### config.mk
export PLATFORM = ihp-sg13g2
export DESIGN_NAME = cpu_control_unit
export DESIGN_NICKNAME = d
export VERILOG_FILES = /design/src/rtl/cpu_control_unit.sv
export SDC_FILE = /design/constraint.sdc
export NUM_CORES = 1
export LEC_CHECK = 0
export BUFFER_PORTS_ARGS = -buffer_cell sg13g2_buf_2
export CORE_UTILIZATION = 35
export CTS_CLUSTER_SIZE = 7
export DETAILED_ROUTE_END_ITERATION = 7
export GPL_ROUTABILITY_DRIVEN = 0
export PLACE_DENSITY = 0.54
export SETUP_SLACK_MARGIN = 0.4
export SLEW_MARGIN = 25
export SYNTH_ARGS = -nofsm -noshare
export SYNTH_HDL_FRONTEND = slang
export SYNTH_SLANG_ARGS = --single-unit
### constraint.sdc
create_clock -name clk_i -period 2.11 [get_ports clk_i]
set_input_delay 0.5275 -clock clk_i [delete_from_list [all_inputs] [get_ports clk_i]]
set_output_delay 0.5275 -clock clk_i [all_outputs]
set_load 0.005 [all_outputs]
### src/rtl/cpu_control_unit.sv
// -----------------------------------------------------------------------------
// cpu_control_unit
//   Fetch/decode/execute sequencer for the 4-bit CPU. It drives the 16x4
//   register memory (address, read/write enables, write data), consumes its
//   combinational read data as opcodes, operands and load data, and holds
//   PC, IR, operand register, accumulator and the C/Z flags.
//
// Ports
//   clk_i          system clock
//   reset_i        synchronous, active-high reset
//   mem_addr_o     address to register memory
//   mem_read_en_o  read enable (data valid in the same cycle)
//   mem_write_en_o write enable (commits at next posedge)
//   mem_data_o     write data to memory
//   mem_data_i     combinational read data from memory
//   in_data_i      external input port, sampled by IN
//   out_data_o     output port, loaded by OUT
//   out_valid_o    one-cycle pulse when out_data_o is updated
//   carry_o        C flag
//   zero_o         Z flag
//
// Optional build macro CTRL_HALT_EN adds:
//   halt_i         hold the sequencer in FETCH without fetching
//   halted_o       high while a fetch is being held off
// -----------------------------------------------------------------------------
module cpu_control_unit #(
   parameter int DATA_WIDTH = 4,
   parameter int ADDR_WIDTH = 4
) (
   input  logic                  clk_i,
   input  logic                  reset_i,
`ifdef CTRL_HALT_EN
   input  logic                  halt_i,
   output logic                  halted_o,
`endif
   output logic [ADDR_WIDTH-1:0] mem_addr_o,
   output logic                  mem_read_en_o,
   output logic                  mem_write_en_o,
   output logic [DATA_WIDTH-1:0] mem_data_o,
   input  logic [DATA_WIDTH-1:0] mem_data_i,
   input  logic [DATA_WIDTH-1:0] in_data_i,
   output logic [DATA_WIDTH-1:0] out_data_o,
   output logic                  out_valid_o,
   output logic                  carry_o,
   output logic                  zero_o
);

   typedef enum logic [1:0] {S_FETCH, S_OPERAND, S_EXEC} state_t;

   typedef enum logic [3:0] {
      OP_NOP = 4'h0, OP_XOR = 4'h1, OP_AND = 4'h2, OP_OR  = 4'h3,
      OP_ADD = 4'h4, OP_INC = 4'h5, OP_DEC = 4'h6, OP_SUB = 4'h7,
      OP_JMP = 4'h8, OP_JZ  = 4'h9, OP_JC  = 4'hA, OP_LD  = 4'hB,
      OP_ST  = 4'hC, OP_IN  = 4'hD, OP_OUT = 4'hE, OP_LDI = 4'hF
   } opcode_t;

   state_t                r_state;
   logic [ADDR_WIDTH-1:0] r_pc;
   logic [DATA_WIDTH-1:0] r_ir;
   logic [DATA_WIDTH-1:0] r_opr;
   logic [DATA_WIDTH-1:0] r_acc;
   logic [DATA_WIDTH-1:0] r_out_data;
   logic                  r_out_valid;
   logic                  r_c;
   logic                  r_z;

   opcode_t               w_op;
   logic                  w_fetch_go;
   logic [DATA_WIDTH-1:0] w_b;
   logic [DATA_WIDTH:0]   w_sum;
   logic [DATA_WIDTH:0]   w_diff;
   logic [DATA_WIDTH-1:0] w_res;
   logic                  w_c_new;
   logic                  w_acc_we;

   function automatic logic has_operand(input opcode_t op);
      case (op)
         OP_XOR, OP_AND, OP_OR, OP_ADD, OP_SUB, OP_JMP, OP_JZ, OP_JC,
         OP_LD, OP_ST, OP_LDI: has_operand = 1'b1;
         default:              has_operand = 1'b0;
      endcase
   endfunction

   assign w_op = opcode_t'(r_ir[3:0]);

`ifdef CTRL_HALT_EN
   assign w_fetch_go = ~halt_i;
   assign halted_o   = (r_state == S_FETCH) && halt_i && !reset_i;
`else
   assign w_fetch_go = 1'b1;
`endif

   // Memory interface: purely a function of the current state so that the
   // read data comes back within the same cycle.
   always_comb begin
      // NOTE: every output gets a default first so no path leaves it unassigned (no latch).
      mem_addr_o     = '0;
      mem_read_en_o  = 1'b0;
      mem_write_en_o = 1'b0;
      mem_data_o     = '0;
      case (r_state)
         S_FETCH: begin
            if (w_fetch_go) begin
               mem_addr_o    = r_pc;
               mem_read_en_o = 1'b1;
            end
         end
         S_OPERAND: begin
            mem_addr_o    = r_pc;
            mem_read_en_o = 1'b1;
         end
         S_EXEC: begin
            case (w_op)
               OP_XOR, OP_AND, OP_OR, OP_ADD, OP_SUB, OP_LD: begin
                  mem_addr_o    = r_opr[ADDR_WIDTH-1:0];
                  mem_read_en_o = 1'b1;
               end
               OP_ST: begin
                  mem_addr_o     = r_opr[ADDR_WIDTH-1:0];
                  mem_write_en_o = 1'b1;
                  mem_data_o     = r_acc;
               end
               default: ;
            endcase
         end
         default: ;
      endcase
      // Reset aborts whatever is in flight, including a pending store.
      if (reset_i) begin
         mem_addr_o     = '0;
         mem_read_en_o  = 1'b0;
         mem_write_en_o = 1'b0;
         mem_data_o     = '0;
      end
   end

   // ALU: the second operand is memory data, or the constant 1 for INC/DEC.
   // The extra top bit of sum/difference is carry out or borrow.
   always_comb begin
      w_b      = (w_op == OP_INC || w_op == OP_DEC) ? DATA_WIDTH'(1) : mem_data_i;
      w_sum    = {1'b0, r_acc} + {1'b0, w_b};
      w_diff   = {1'b0, r_acc} - {1'b0, w_b};
      w_res    = r_acc;
      w_c_new  = r_c;
      w_acc_we = 1'b0;
      case (w_op)
         OP_XOR:         begin w_res = r_acc ^ w_b; w_c_new = 1'b0; w_acc_we = 1'b1; end
         OP_AND:         begin w_res = r_acc & w_b; w_c_new = 1'b0; w_acc_we = 1'b1; end
         OP_OR:          begin w_res = r_acc | w_b; w_c_new = 1'b0; w_acc_we = 1'b1; end
         OP_ADD, OP_INC: begin
            w_res    = w_sum[DATA_WIDTH-1:0];
            w_c_new  = w_sum[DATA_WIDTH];
            w_acc_we = 1'b1;
         end
         OP_SUB, OP_DEC: begin
            w_res    = w_diff[DATA_WIDTH-1:0];
            w_c_new  = w_diff[DATA_WIDTH];
            w_acc_we = 1'b1;
         end
         OP_LD:          begin w_res = w_b;       w_acc_we = 1'b1; end
         OP_LDI:         begin w_res = r_opr;     w_acc_we = 1'b1; end
         OP_IN:          begin w_res = in_data_i; w_acc_we = 1'b1; end
         default: ;
      endcase
   end

   always_ff @(posedge clk_i) begin
      // NOTE: state registers use non-blocking assignments so every register samples pre-edge values.
      if (reset_i) begin
         r_state     <= S_FETCH;
         r_pc        <= '0;
         r_ir        <= '0;
         r_opr       <= '0;
         r_acc       <= '0;
         r_out_data  <= '0;
         r_out_valid <= 1'b0;
         r_c         <= 1'b0;
         r_z         <= 1'b0;
      end else begin
         r_out_valid <= 1'b0;
         case (r_state)
            S_FETCH: begin
               if (w_fetch_go) begin
                  r_ir    <= mem_data_i;
                  r_pc    <= r_pc + ADDR_WIDTH'(1);
                  r_state <= has_operand(opcode_t'(mem_data_i[3:0])) ? S_OPERAND : S_EXEC;
               end
            end
            S_OPERAND: begin
               r_opr   <= mem_data_i;
               r_pc    <= r_pc + ADDR_WIDTH'(1);
               r_state <= S_EXEC;
            end
            S_EXEC: begin
               if (w_acc_we) begin
                  r_acc <= w_res;
                  r_c   <= w_c_new;
                  r_z   <= (w_res == '0);
               end
               case (w_op)
                  OP_JMP: r_pc <= r_opr[ADDR_WIDTH-1:0];
                  OP_JZ:  if (r_z) r_pc <= r_opr[ADDR_WIDTH-1:0];
                  OP_JC:  if (r_c) r_pc <= r_opr[ADDR_WIDTH-1:0];
                  OP_OUT: begin
                     r_out_data  <= r_acc;
                     r_out_valid <= 1'b1;
                  end
                  default: ;
               endcase
               r_state <= S_FETCH;
            end
            default: r_state <= S_FETCH;
         endcase
      end
   end

   assign out_data_o  = r_out_data;
   assign out_valid_o = r_out_valid;
   assign carry_o     = r_c;
   assign zero_o      = r_z;

endmodule

==> impl_metrics.toml, run 1 <==
[outcome]
status = "finished, final reports clean"

[clocking]
clock_sinks = 25
cts_root_buffer = "buf_4"
cts-buffers-inserted = 5
clk_pin_slew_ns = 0.05
htree_levels = 2
cts_tree = "done"
clk-insertion-delay-late_ns = 0.20
clk_path_buf_depth = 2

[timing]
fanout_violations = 0
tns_ns = 0
clock-skew-final_ns = 0.00372
setup_violations = 0
finalMaxSlewViolations = 0
rsz0062_at_grt = "yes"
slew_headroom_pct = 91.1
worst_slew_pin_slew_ns = 0.223
min_period_ns = 1.78
hold_viol_final = 0
clock.fmax_mhz = 563
min_period_over_period_pct = 84.3

[synthesis]
synth_warnings = 1
netlist_instances = 306
synth_cell_types = 29
synth_comb_area_leader = "simple AND/OR/NAND/NOR gates"
avgSynthCellArea_sq_um = 12.5
synth-simple-area-share_pct = 31.2
synth_xor_area_share_pct = 3.04
ys_seq_elements = 25
netlist_area_sq_um = 3820
synth-compound-area-share_pct = 23.5
synth_mux_area_share_pct = 2.38
yosysSeqAreaShare_pct = 32.1

[setup_path]
cp.arrival_ns = 1.25
critical_path_class = "reg2out"
endpoint_kind = "primary output"
crit_fanout = 4
start_kind = "flop"
worstPathRequired_ns = 1.58

[layout]
drive_gt1_share_pct = 13.7
nNetsFinal = 396
area_growth_syn_to_layout_pct = 19.0
final_cell_count_no_fill = 387
layout_common_cells = "38 x a21oi_1, 37 x buf_1, 31 x o21ai_1, 31 x buf_2, 29 x nor2_1"
final_common_cell = "a21oi_1"
diodes = 0

[die]
die_x_um = 139
die_h_um = 139
fp.coreArea_sq_um = 10600
dieArea_sq_um = 19400
initial_core_util_pct = 35.9
taps = 0
rows = 27
ioPinCount = 27

[flow_run]
max_cap_viol_count = 0

[drt]
dr_total_vias = 2262
wire_per_inst_um = 22.9
first_pass_iters = 4
drt-total-wl_um = 8870
viasPerCell = 5.84
dr.first_iter.drc_count = 128
ant_nets = 0
drc = 0

[grt]
grt_usage_pct = 6.46
grt_pass1_wl_um = 14300
grt_max_degree = 9
overflow = 0
antenna_found_initial = 0
grt_pass1_vias = 2238

[power]
p_int_uw = 879
peakVddDrop_uv = 2410
p_comb_share_pct = 23.5
power_density_nw_per_um2 = 258
seqPwrFrac_pct = 59.2
p_clk_share_pct = 17.3
power.leakage_nw = 388
p_sw_uw = 292
p_sw_share_pct = 24.9

[placement]
port_buffers = 26
dp_hpwl_um = 6980
placed_cells = 363

[min_path]
hold_path_class = "reg2reg"
-- through the flow --
stage / area [sq um] / utilization (%) / worst slack, ns / total power [mW] / hold slack, ns
5_1_grt: 4540 / 42.7 / 0.238 / 1.23 / 0.330
3_5_place_dp: 4240 / 39.9 / 0.297 / 0.945 / 0.301
3_3_place_gp: 4240 / 39.9 / 0.280 / 0.947 / 0.297
6_report: 4540 / 42.7 / 0.332 / 1.17 / 0.310
2_1_floorplan: 3990 / - / 0.499 / 0.881 / 0.292
4_1_cts: 4500 / 42.3 / 0.330 / 1.17 / 0.315
-- path summary, 6_finish.rpt --
check | from | to | slack [ns] | cells after the start
max | r_ir[1] | mem_addr_o[2] | 0.33 | 9
min reg2reg | out_data_o[2] | out_data_o[2] | 0.31 | 2
min | out_data_o[2] | out_data_o[2] | 0.31 | 2
max reg2reg | r_ir[1] | zero_o | 0.50 | 9
-- sequential cells by signal (all words and copies together) (netlist names) --
name	count
carry_o	1
r_acc	4
zero_o	1
r_state	2
r_pc	4
r_ir	4
out_valid_o	1
r_opr	4
out_data_o	4
-- kinds of logic after synthesis --
family / Yosys count
simple gates: 137
compound gates: 91
buf+inv: 39
flops: 25
xor+xnor: 8
mux: 5
other cells: 1
-- area by class of cell --
class / instances / area [sq um]
inverters: 17 / 98.0
clock buffers: 5 / 72.6
fillers: 721 / 6090
flip-flops and latches: 25 / 1230
repair buffers: 71 / 611
multi-input cells: 241 / 2330
clock inverters: 3 / 16.3
tie cells: 25 / 181
-- layer usage --
| layer | wire length, um | track usage, % |
|---|---|---|
| Metal4 | 395 | 0.120 |
| Metal3 | 3800 | 9.74 |
| Metal2 | 4670 | 16.9 |
| Metal5 | 0 | 0 |
-- cells in the mapped netlist, drive strengths merged --
library cell	n	share of area [%]
mux2	5	2.4
buf	22	5.2
xor2	2	0.76
a22oi	10	2.8
nand2	28	5.3
tiehi	1	0.19
a221oi	6	2.3
nand3	10	2.4
a21o	6	2.0
a21oi	38	9.0
nor4	5	1.7
nand3b	4	1.3
inv	17	2.4
nor3	5	1.2
nor2	30	5.7
xnor2	6	2.3
dfrbpq	25	32
nand2b	14	3.3
or2	4	0.95
nor2b	14	3.4
o21ai	31	7.4
and2	18	4.3
and4	1	0.38
or3	1	0.33
nand4	3	0.86
-- worst max-delay path, cell delays in order (launching register included) --
cell	delay, ns
dfrbpq_2	0.22
buf_8	0.08
nand2b_2	0.12
nand2b_1	0.10
nor2b_1	0.08
o21ai_1	0.05
nand3_1	0.11
buf_4	0.10
o21ai_1	0.09
buf_2	0.10
-- power groups by stage --
stage                     Combinational [mW]  Sequential (mW)  Clock, mW
after floorplan                        0.190            0.691          0
after global placement                 0.246            0.701          0
after detailed placement               0.244            0.701          0
after CTS                              0.265            0.692      0.213
after global routing                   0.306            0.695      0.230
final                                  0.275            0.693      0.203
-- timing repair --
item,4_1_cts,5_1_grt
setup buffers,14,2
pin swaps,7,8
hold buffers,0,0
resized for setup,13,9
endpoints found under the setup margin,11,14
Note: power is estimated with default switching activity, not from simulation.
==> run 2: changes to the inputs <==
--- a/config.mk
+++ b/config.mk
@@ -5,12 +5,13 @@
 export SDC_FILE = /design/constraint.sdc
 export NUM_CORES = 1
 export LEC_CHECK = 0
+export ABC_AREA = 1
 export BUFFER_PORTS_ARGS = -buffer_cell sg13g2_buf_2
 export CORE_UTILIZATION = 35
 export CTS_CLUSTER_SIZE = 7
 export DETAILED_ROUTE_END_ITERATION = 7
 export GPL_ROUTABILITY_DRIVEN = 0
-export PLACE_DENSITY = 0.54
+export PLACE_DENSITY = 0.57
 export SETUP_SLACK_MARGIN = 0.4
 export SLEW_MARGIN = 25
 export SYNTH_ARGS = -nofsm -noshare
==> constraint.sdc (replaced) <==
create_clock -name clk_i -period 1.6 [get_ports clk_i]
set_input_delay 0.4 -clock clk_i [delete_from_list [all_inputs] [get_ports clk_i]]
set_output_delay 0.4 -clock clk_i [all_outputs]
set_load 0.005 [all_outputs]
==> impl_metrics.toml, run 2 <==
[synthesis]
avgSynthCellArea_sq_um = 12.3
yosysTopAreaCell = "dfrbpq_1"
synth_flop_cell = "dfrbpq_1"
synth_most_common_cell = "nand2_1"
netlist_area_sq_um = 3290
synth_cell_types = 29
yosysSeqAreaShare_pct = 37.3
synthTopCellsByArea = "dfrbpq_1 37%, a21oi_1 9.1%, nand2_1 8.6%"
netlist_instances = 267
synth.top_cell.area_share_pct = 37.3
synth_warnings = 1
yosys-top-cells-count = "39 x nand2_1, 36 x inv_1, 35 x nor2_1, 33 x a21oi_1, 31 x o21ai_1"
ys_seq_elements = 25

[timing]
clock.fmax_mhz = 664
hold_viol_final = 0
min_period_over_period_pct = 94.1
slew_headroom_pct = 88.0
fanout_violations = 0
clock-skew-final_ns = 0.00509
worst_slew_pin_slew_ns = 0.302
min_period_ns = 1.51
worst_slack_ns = 0.0939
setup_violations = 0
finalMaxSlewViolations = 0
rsz0062_at_grt = "yes"

[setup_path]
endpoint_kind = "primary output"
worstPathRequired_ns = 1.20
crit_fanout = 6
cp.arrival_ns = 1.11
start_kind = "flop"
critical_path_class = "reg2out"

[power]
power.leakage_nw = 314
power_density_nw_per_um2 = 374
peakVddDrop_uv = 4860

[placement]
placed_cells = 321
port_buffers = 26
place_area_sq_um = 3680
pre_cts_ws_ns = 0.107
dp_hpwl_um = 5450

[drt]
wl_metal3_um = 3150
ant_nets = 0
wl_metal2_um = 3870
drc = 0
dr_wl_metal4_um = 323
top_layer_used = "Metal4"
first_pass_iters = 4
wire_per_inst_um = 19.7
viasPerCell = 5.40
drt-total-wl_um = 7340
dr.first_iter.drc_count = 88
dr_total_vias = 2010

[layout]
final_common_cell = "buf_1"
layout_common_cells = "43 x buf_1, 34 x buf_2, 31 x o21ai_1"
nNetsFinal = 381
fin_area_sq_um = 4260
area_growth_syn_to_layout_pct = 29.5
postLayoutCoreUtil_pct = 46.7
drive_gt1_share_pct = 26.6
final_cell_count_no_fill = 372
diodes = 0

[outcome]
status = "finished, final reports clean"

[die]
ioPinCount = 27
dieArea_sq_um = 17400
initial_core_util_pct = 36.1
rows = 25
die_h_um = 132
taps = 0
die_x_um = 132
fp.coreArea_sq_um = 9120

[clocking]
clk-insertion-delay-late_ns = 0.20
holdBufCountCts = 0
clk_path_buf_depth = 2
cts_root_buffer = "buf_4"
cts-buffers-inserted = 5
clock_sinks = 25
clk_pin_slew_ns = 0.05
htree_levels = 2
cts_tree = "done"

[grt]
antenna_found_initial = 0
grt_pass1_wl_um = 11600
grt_usage_pct = 5.92
overflow = 0
grt_pass1_vias = 1980
grt_max_degree = 9

[min_path]
hold_path_class = "reg2reg"

[flow_run]
max_cap_viol_count = 0
run 2: cell count changes in the layout (fill, tap and decap cells not counted), moves of 6 or more:
cell | before | now
a21oi_1 | 38 | 29
and2_1 | 18 | 1
buf_1 | 37 | 43
inv_1 | 17 | 30
nand2_2 | 2 | 17
nand2b_1 | 13 | 2
nor2_1 | 29 | 23
nor2_2 | 1 | 16
run 2: critical path, stage by stage (launching register included):
cell and delay [ns]:
dfrbpq_2 0.23, buf_2 0.10, nand2_2 0.07, nand3_1 0.06
nand3_1 0.10, nand2b_2 0.14, nand2_2 0.05, o21ai_1 0.06
buf_2 0.08
run 2: routing by layer:
metal / up-vias / GRT usage (%)
Metal5: - / 0
Metal2: 886 / 14.3
Metal4: 0 / 0.732
Metal1: 1083 / -
Metal3: 41 / 9.37
run 2: through the flow:
stage | TNS [ns] | hold slack, ns | power, mW
5_1_grt | -0.0390 | 0.314 | 1.68
4_1_cts | 0 | 0.291 | 1.57
2_1_floorplan | 0 | 0.273 | 1.17
3_5_place_dp | 0 | 0.277 | 1.23
3_3_place_gp | 0 | 0.276 | 1.23
6_report | 0 | 0.287 | 1.59
run 2: path summary, 6_finish.rpt:
kind / start / to / slack (ns) / depth (start not counted)
setup / recovery: r_ir[0] / mem_addr_o[3] / 0.09 / 8
hold / removal: out_data_o[2] / out_data_o[2] / 0.29 / 2
setup reg to reg: r_ir[0] / carry_o / 0.12 / 13
hold reg to reg: out_data_o[2] / out_data_o[2] / 0.29 / 2
run 2: repair_timing:
| item | 4_1_cts | 5_1_grt |
|---|---|---|
| resized for setup | 33 | 14 |
| pin swaps | 18 | 13 |
| setup endpoints to repair | 16 | 18 |
| setup buffers | 38 | 5 |
run 2: kinds of logic after synthesis:
logic type / after synthesis / share of synthesized area (%)
other: 1 / 0.221
buffers and inverters: 42 / 9.27
AOI/OAI and AO/OA: 74 / 21.2
xor gates and xnor gates: 2 / 0.883
and+or+nand+nor: 123 / 31.1
DFF: 25 / 37.3
run 2: power breakdown:
part / switching [mW] / internal [mW]
clock: 0.153 / 0.122
sequential: 0.0351 / 0.905
combinational: 0.221 / 0.154
total: 0.409 / 1.18
run 2: cell type report:
type / instances / area, sq um
fillers: 599 / 4860
clock buffers: 5 / 72.6
flip-flops and latches: 25 / 1230
tie cells: 25 / 181
clock inverters: 3 / 16.3
inverters: 37 / 234
repair buffers: 78 / 644
multi-input cells: 199 / 1880
==> run 3: changes to the inputs <==
--- a/config.mk
+++ b/config.mk
@@ -5,13 +5,12 @@
 export SDC_FILE = /design/constraint.sdc
 export NUM_CORES = 1
 export LEC_CHECK = 0
-export ABC_AREA = 1
 export BUFFER_PORTS_ARGS = -buffer_cell sg13g2_buf_2
 export CORE_UTILIZATION = 35
 export CTS_CLUSTER_SIZE = 7
 export DETAILED_ROUTE_END_ITERATION = 7
 export GPL_ROUTABILITY_DRIVEN = 0
-export PLACE_DENSITY = 0.57
+export PLACE_DENSITY = 0.56
 export SETUP_SLACK_MARGIN = 0.4
 export SLEW_MARGIN = 25
 export SYNTH_ARGS = -nofsm -noshare
==> impl_metrics.toml, run 3 (synthesized netlist as in run 1, its figures left out) <==
[timing]
min_period_ns = 1.66
setup_violations = 8
hold_viol_final = 0
min_period_over_period_pct = 104
worst_hold_slack_ns = 0.307
finalMaxSlewViolations = 0
worst_slew_pin_slew_ns = 0.254
slew_headroom_pct = 89.9
clock.fmax_mhz = 603
worst_slack_ns = -0.0587
rsz0062_at_grt = "yes"
fanout_violations = 0
tns_ns = -0.187
clock-skew-final_ns = 0.00421

[die]
ioPinCount = 27
die_x_um = 139
rows = 27
die_h_um = 139
initial_core_util_pct = 35.9
dieArea_sq_um = 19400
taps = 0
fp.coreArea_sq_um = 10600

[placement]
place_area_sq_um = 4380
pre_cts_ws_ns = 0.0230
port_buffers = 26
dp_hpwl_um = 6850

[layout]
layout_common_cells = "43 x buf_1, 40 x buf_2, 31 x o21ai_1"
fin_area_sq_um = 4950
final_common_cell = "buf_1"
nNetsFinal = 419
diodes = 0
area_growth_syn_to_layout_pct = 29.6
drive_gt1_share_pct = 20.5
final.fill_count = 690

[drt]
wire_per_inst_um = 21.7
dr.first_iter.drc_count = 94
drt-total-wl_um = 8920
dr_total_vias = 2346
viasPerCell = 5.72
ant_nets = 0
first_pass_iters = 4
drc = 0

[grt]
antenna_found_initial = 0
grt_usage_pct = 6.38
grt_pass1_vias = 2306
overflow = 0
grt_max_degree = 9
grt_pass1_wl_um = 14200

[clocking]
cts_root_buffer = "buf_4"
clock_sinks = 25
holdBufCountCts = 0
clk_path_buf_depth = 2
cts_tree = "done"
clk-insertion-delay-late_ns = 0.20
cts-buffers-inserted = 5
htree_levels = 2
clk_pin_slew_ns = 0.05

[setup_path]
critical_path_class = "reg2out"
slowest_delay_ns = 0.20
crit_fanout = 5
worstPathRequired_ns = 1.20
critPathBufInv = 2
cp.arrival_ns = 1.26
cpMaxStageDelayCell = "dfrbpq_2"
endpoint_kind = "primary output"
crit_family = "simple AND/OR/NAND/NOR gates"
crit_chain = "buf_8 -> nand2b_1 -> nand2b_1 -> nor2b_1 -> o21ai_1 -> nand3_1 -> o21ai_1 -> buf_2"
start_kind = "flop"

[power]
p_clk_share_pct = 16.7
power.leakage_nw = 373
p_sw_share_pct = 24.7
power_density_nw_per_um2 = 324
peakVddDrop_uv = 4810
p_int_mw = 1.21
seqPwrFrac_pct = 56.7
p_comb_share_pct = 26.6
p_sw_uw = 397
p_total_mw = 1.61

[min_path]
hold_path_class = "reg2reg"

[outcome]
violations = "negative setup slack"
status = "finished with violations"

[flow_run]
max_cap_viol_count = 0
## run 3: changes by cell type in the layout (fill, tap and decap cells not counted), sizes merged, moves of 9 or more
cell,before,now
nand2b,3,14
buf,83,99
and2,1,18
nor2,39,30
inv,40,20
nand2,45,28
## run 3: layout make-up
type                       instances  area, sq um  share of cell area, %
timing repair buffer              94          951                   19.2
sequential                        25         1230                   24.9
clock inverter                     3         16.3                  0.330
tie                               25          181                   3.66
multi-input combinational        241         2400                   48.6
inverter                          17         94.3                   1.91
clock buffer                       5         72.6                   1.47
## run 3: repair_timing
action | CTS | global route
gates resized for setup | 50 | 12
pin swaps | 20 | 13
setup endpoints to repair | 24 | 25
setup buffers | 19 | 2
hold endpoints to repair | 0 | 0
gates cloned | 0 | 0
## run 3: worst min-delay path: cells and delay by family (launching register included)
family | cells | cell delay, ns
AO/OA/AOI/OAI | 1 | 0.05
flip-flops | 1 | 0.18
AND/OR/NAND/NOR | 1 | 0.04
## run 3: power by group through the flow
stage          clock [mW]  sequential [mW]  combinational (mW)
2_1_floorplan           0            0.911               0.256
3_3_place_gp            0            0.921               0.336
3_5_place_dp            0            0.921               0.336
4_1_cts             0.278            0.911               0.404
5_1_grt             0.300            0.914               0.471
6_report            0.268            0.911               0.427
## run 3: through the flow
stage | cells | utilization (%)
6_report | 410 | 46.6
5_1_grt | 410 | 46.6
4_1_cts | 408 | 45.7
2_1_floorplan | 330 | -
3_3_place_gp | 381 | 41.2
3_5_place_dp | 381 | 41.2
## run 3: final timing paths
check	startpoint	endpoint	slack [ns]	depth (start not counted)
setup / recovery	r_ir[1]	mem_addr_o[1]	-0.06	8
setup reg to reg	r_ir[1]	zero_o	0.14	8
hold / removal	out_data_o[2]	out_data_o[2]	0.31	2
hold reg to reg	out_data_o[2]	out_data_o[2]	0.31	2
## run 3: metal layers
layer	wire, um	global-route usage [%]
Metal5	0	0
Metal4	382	0.311
Metal3	3920	9.99
Metal2	4610	16.0
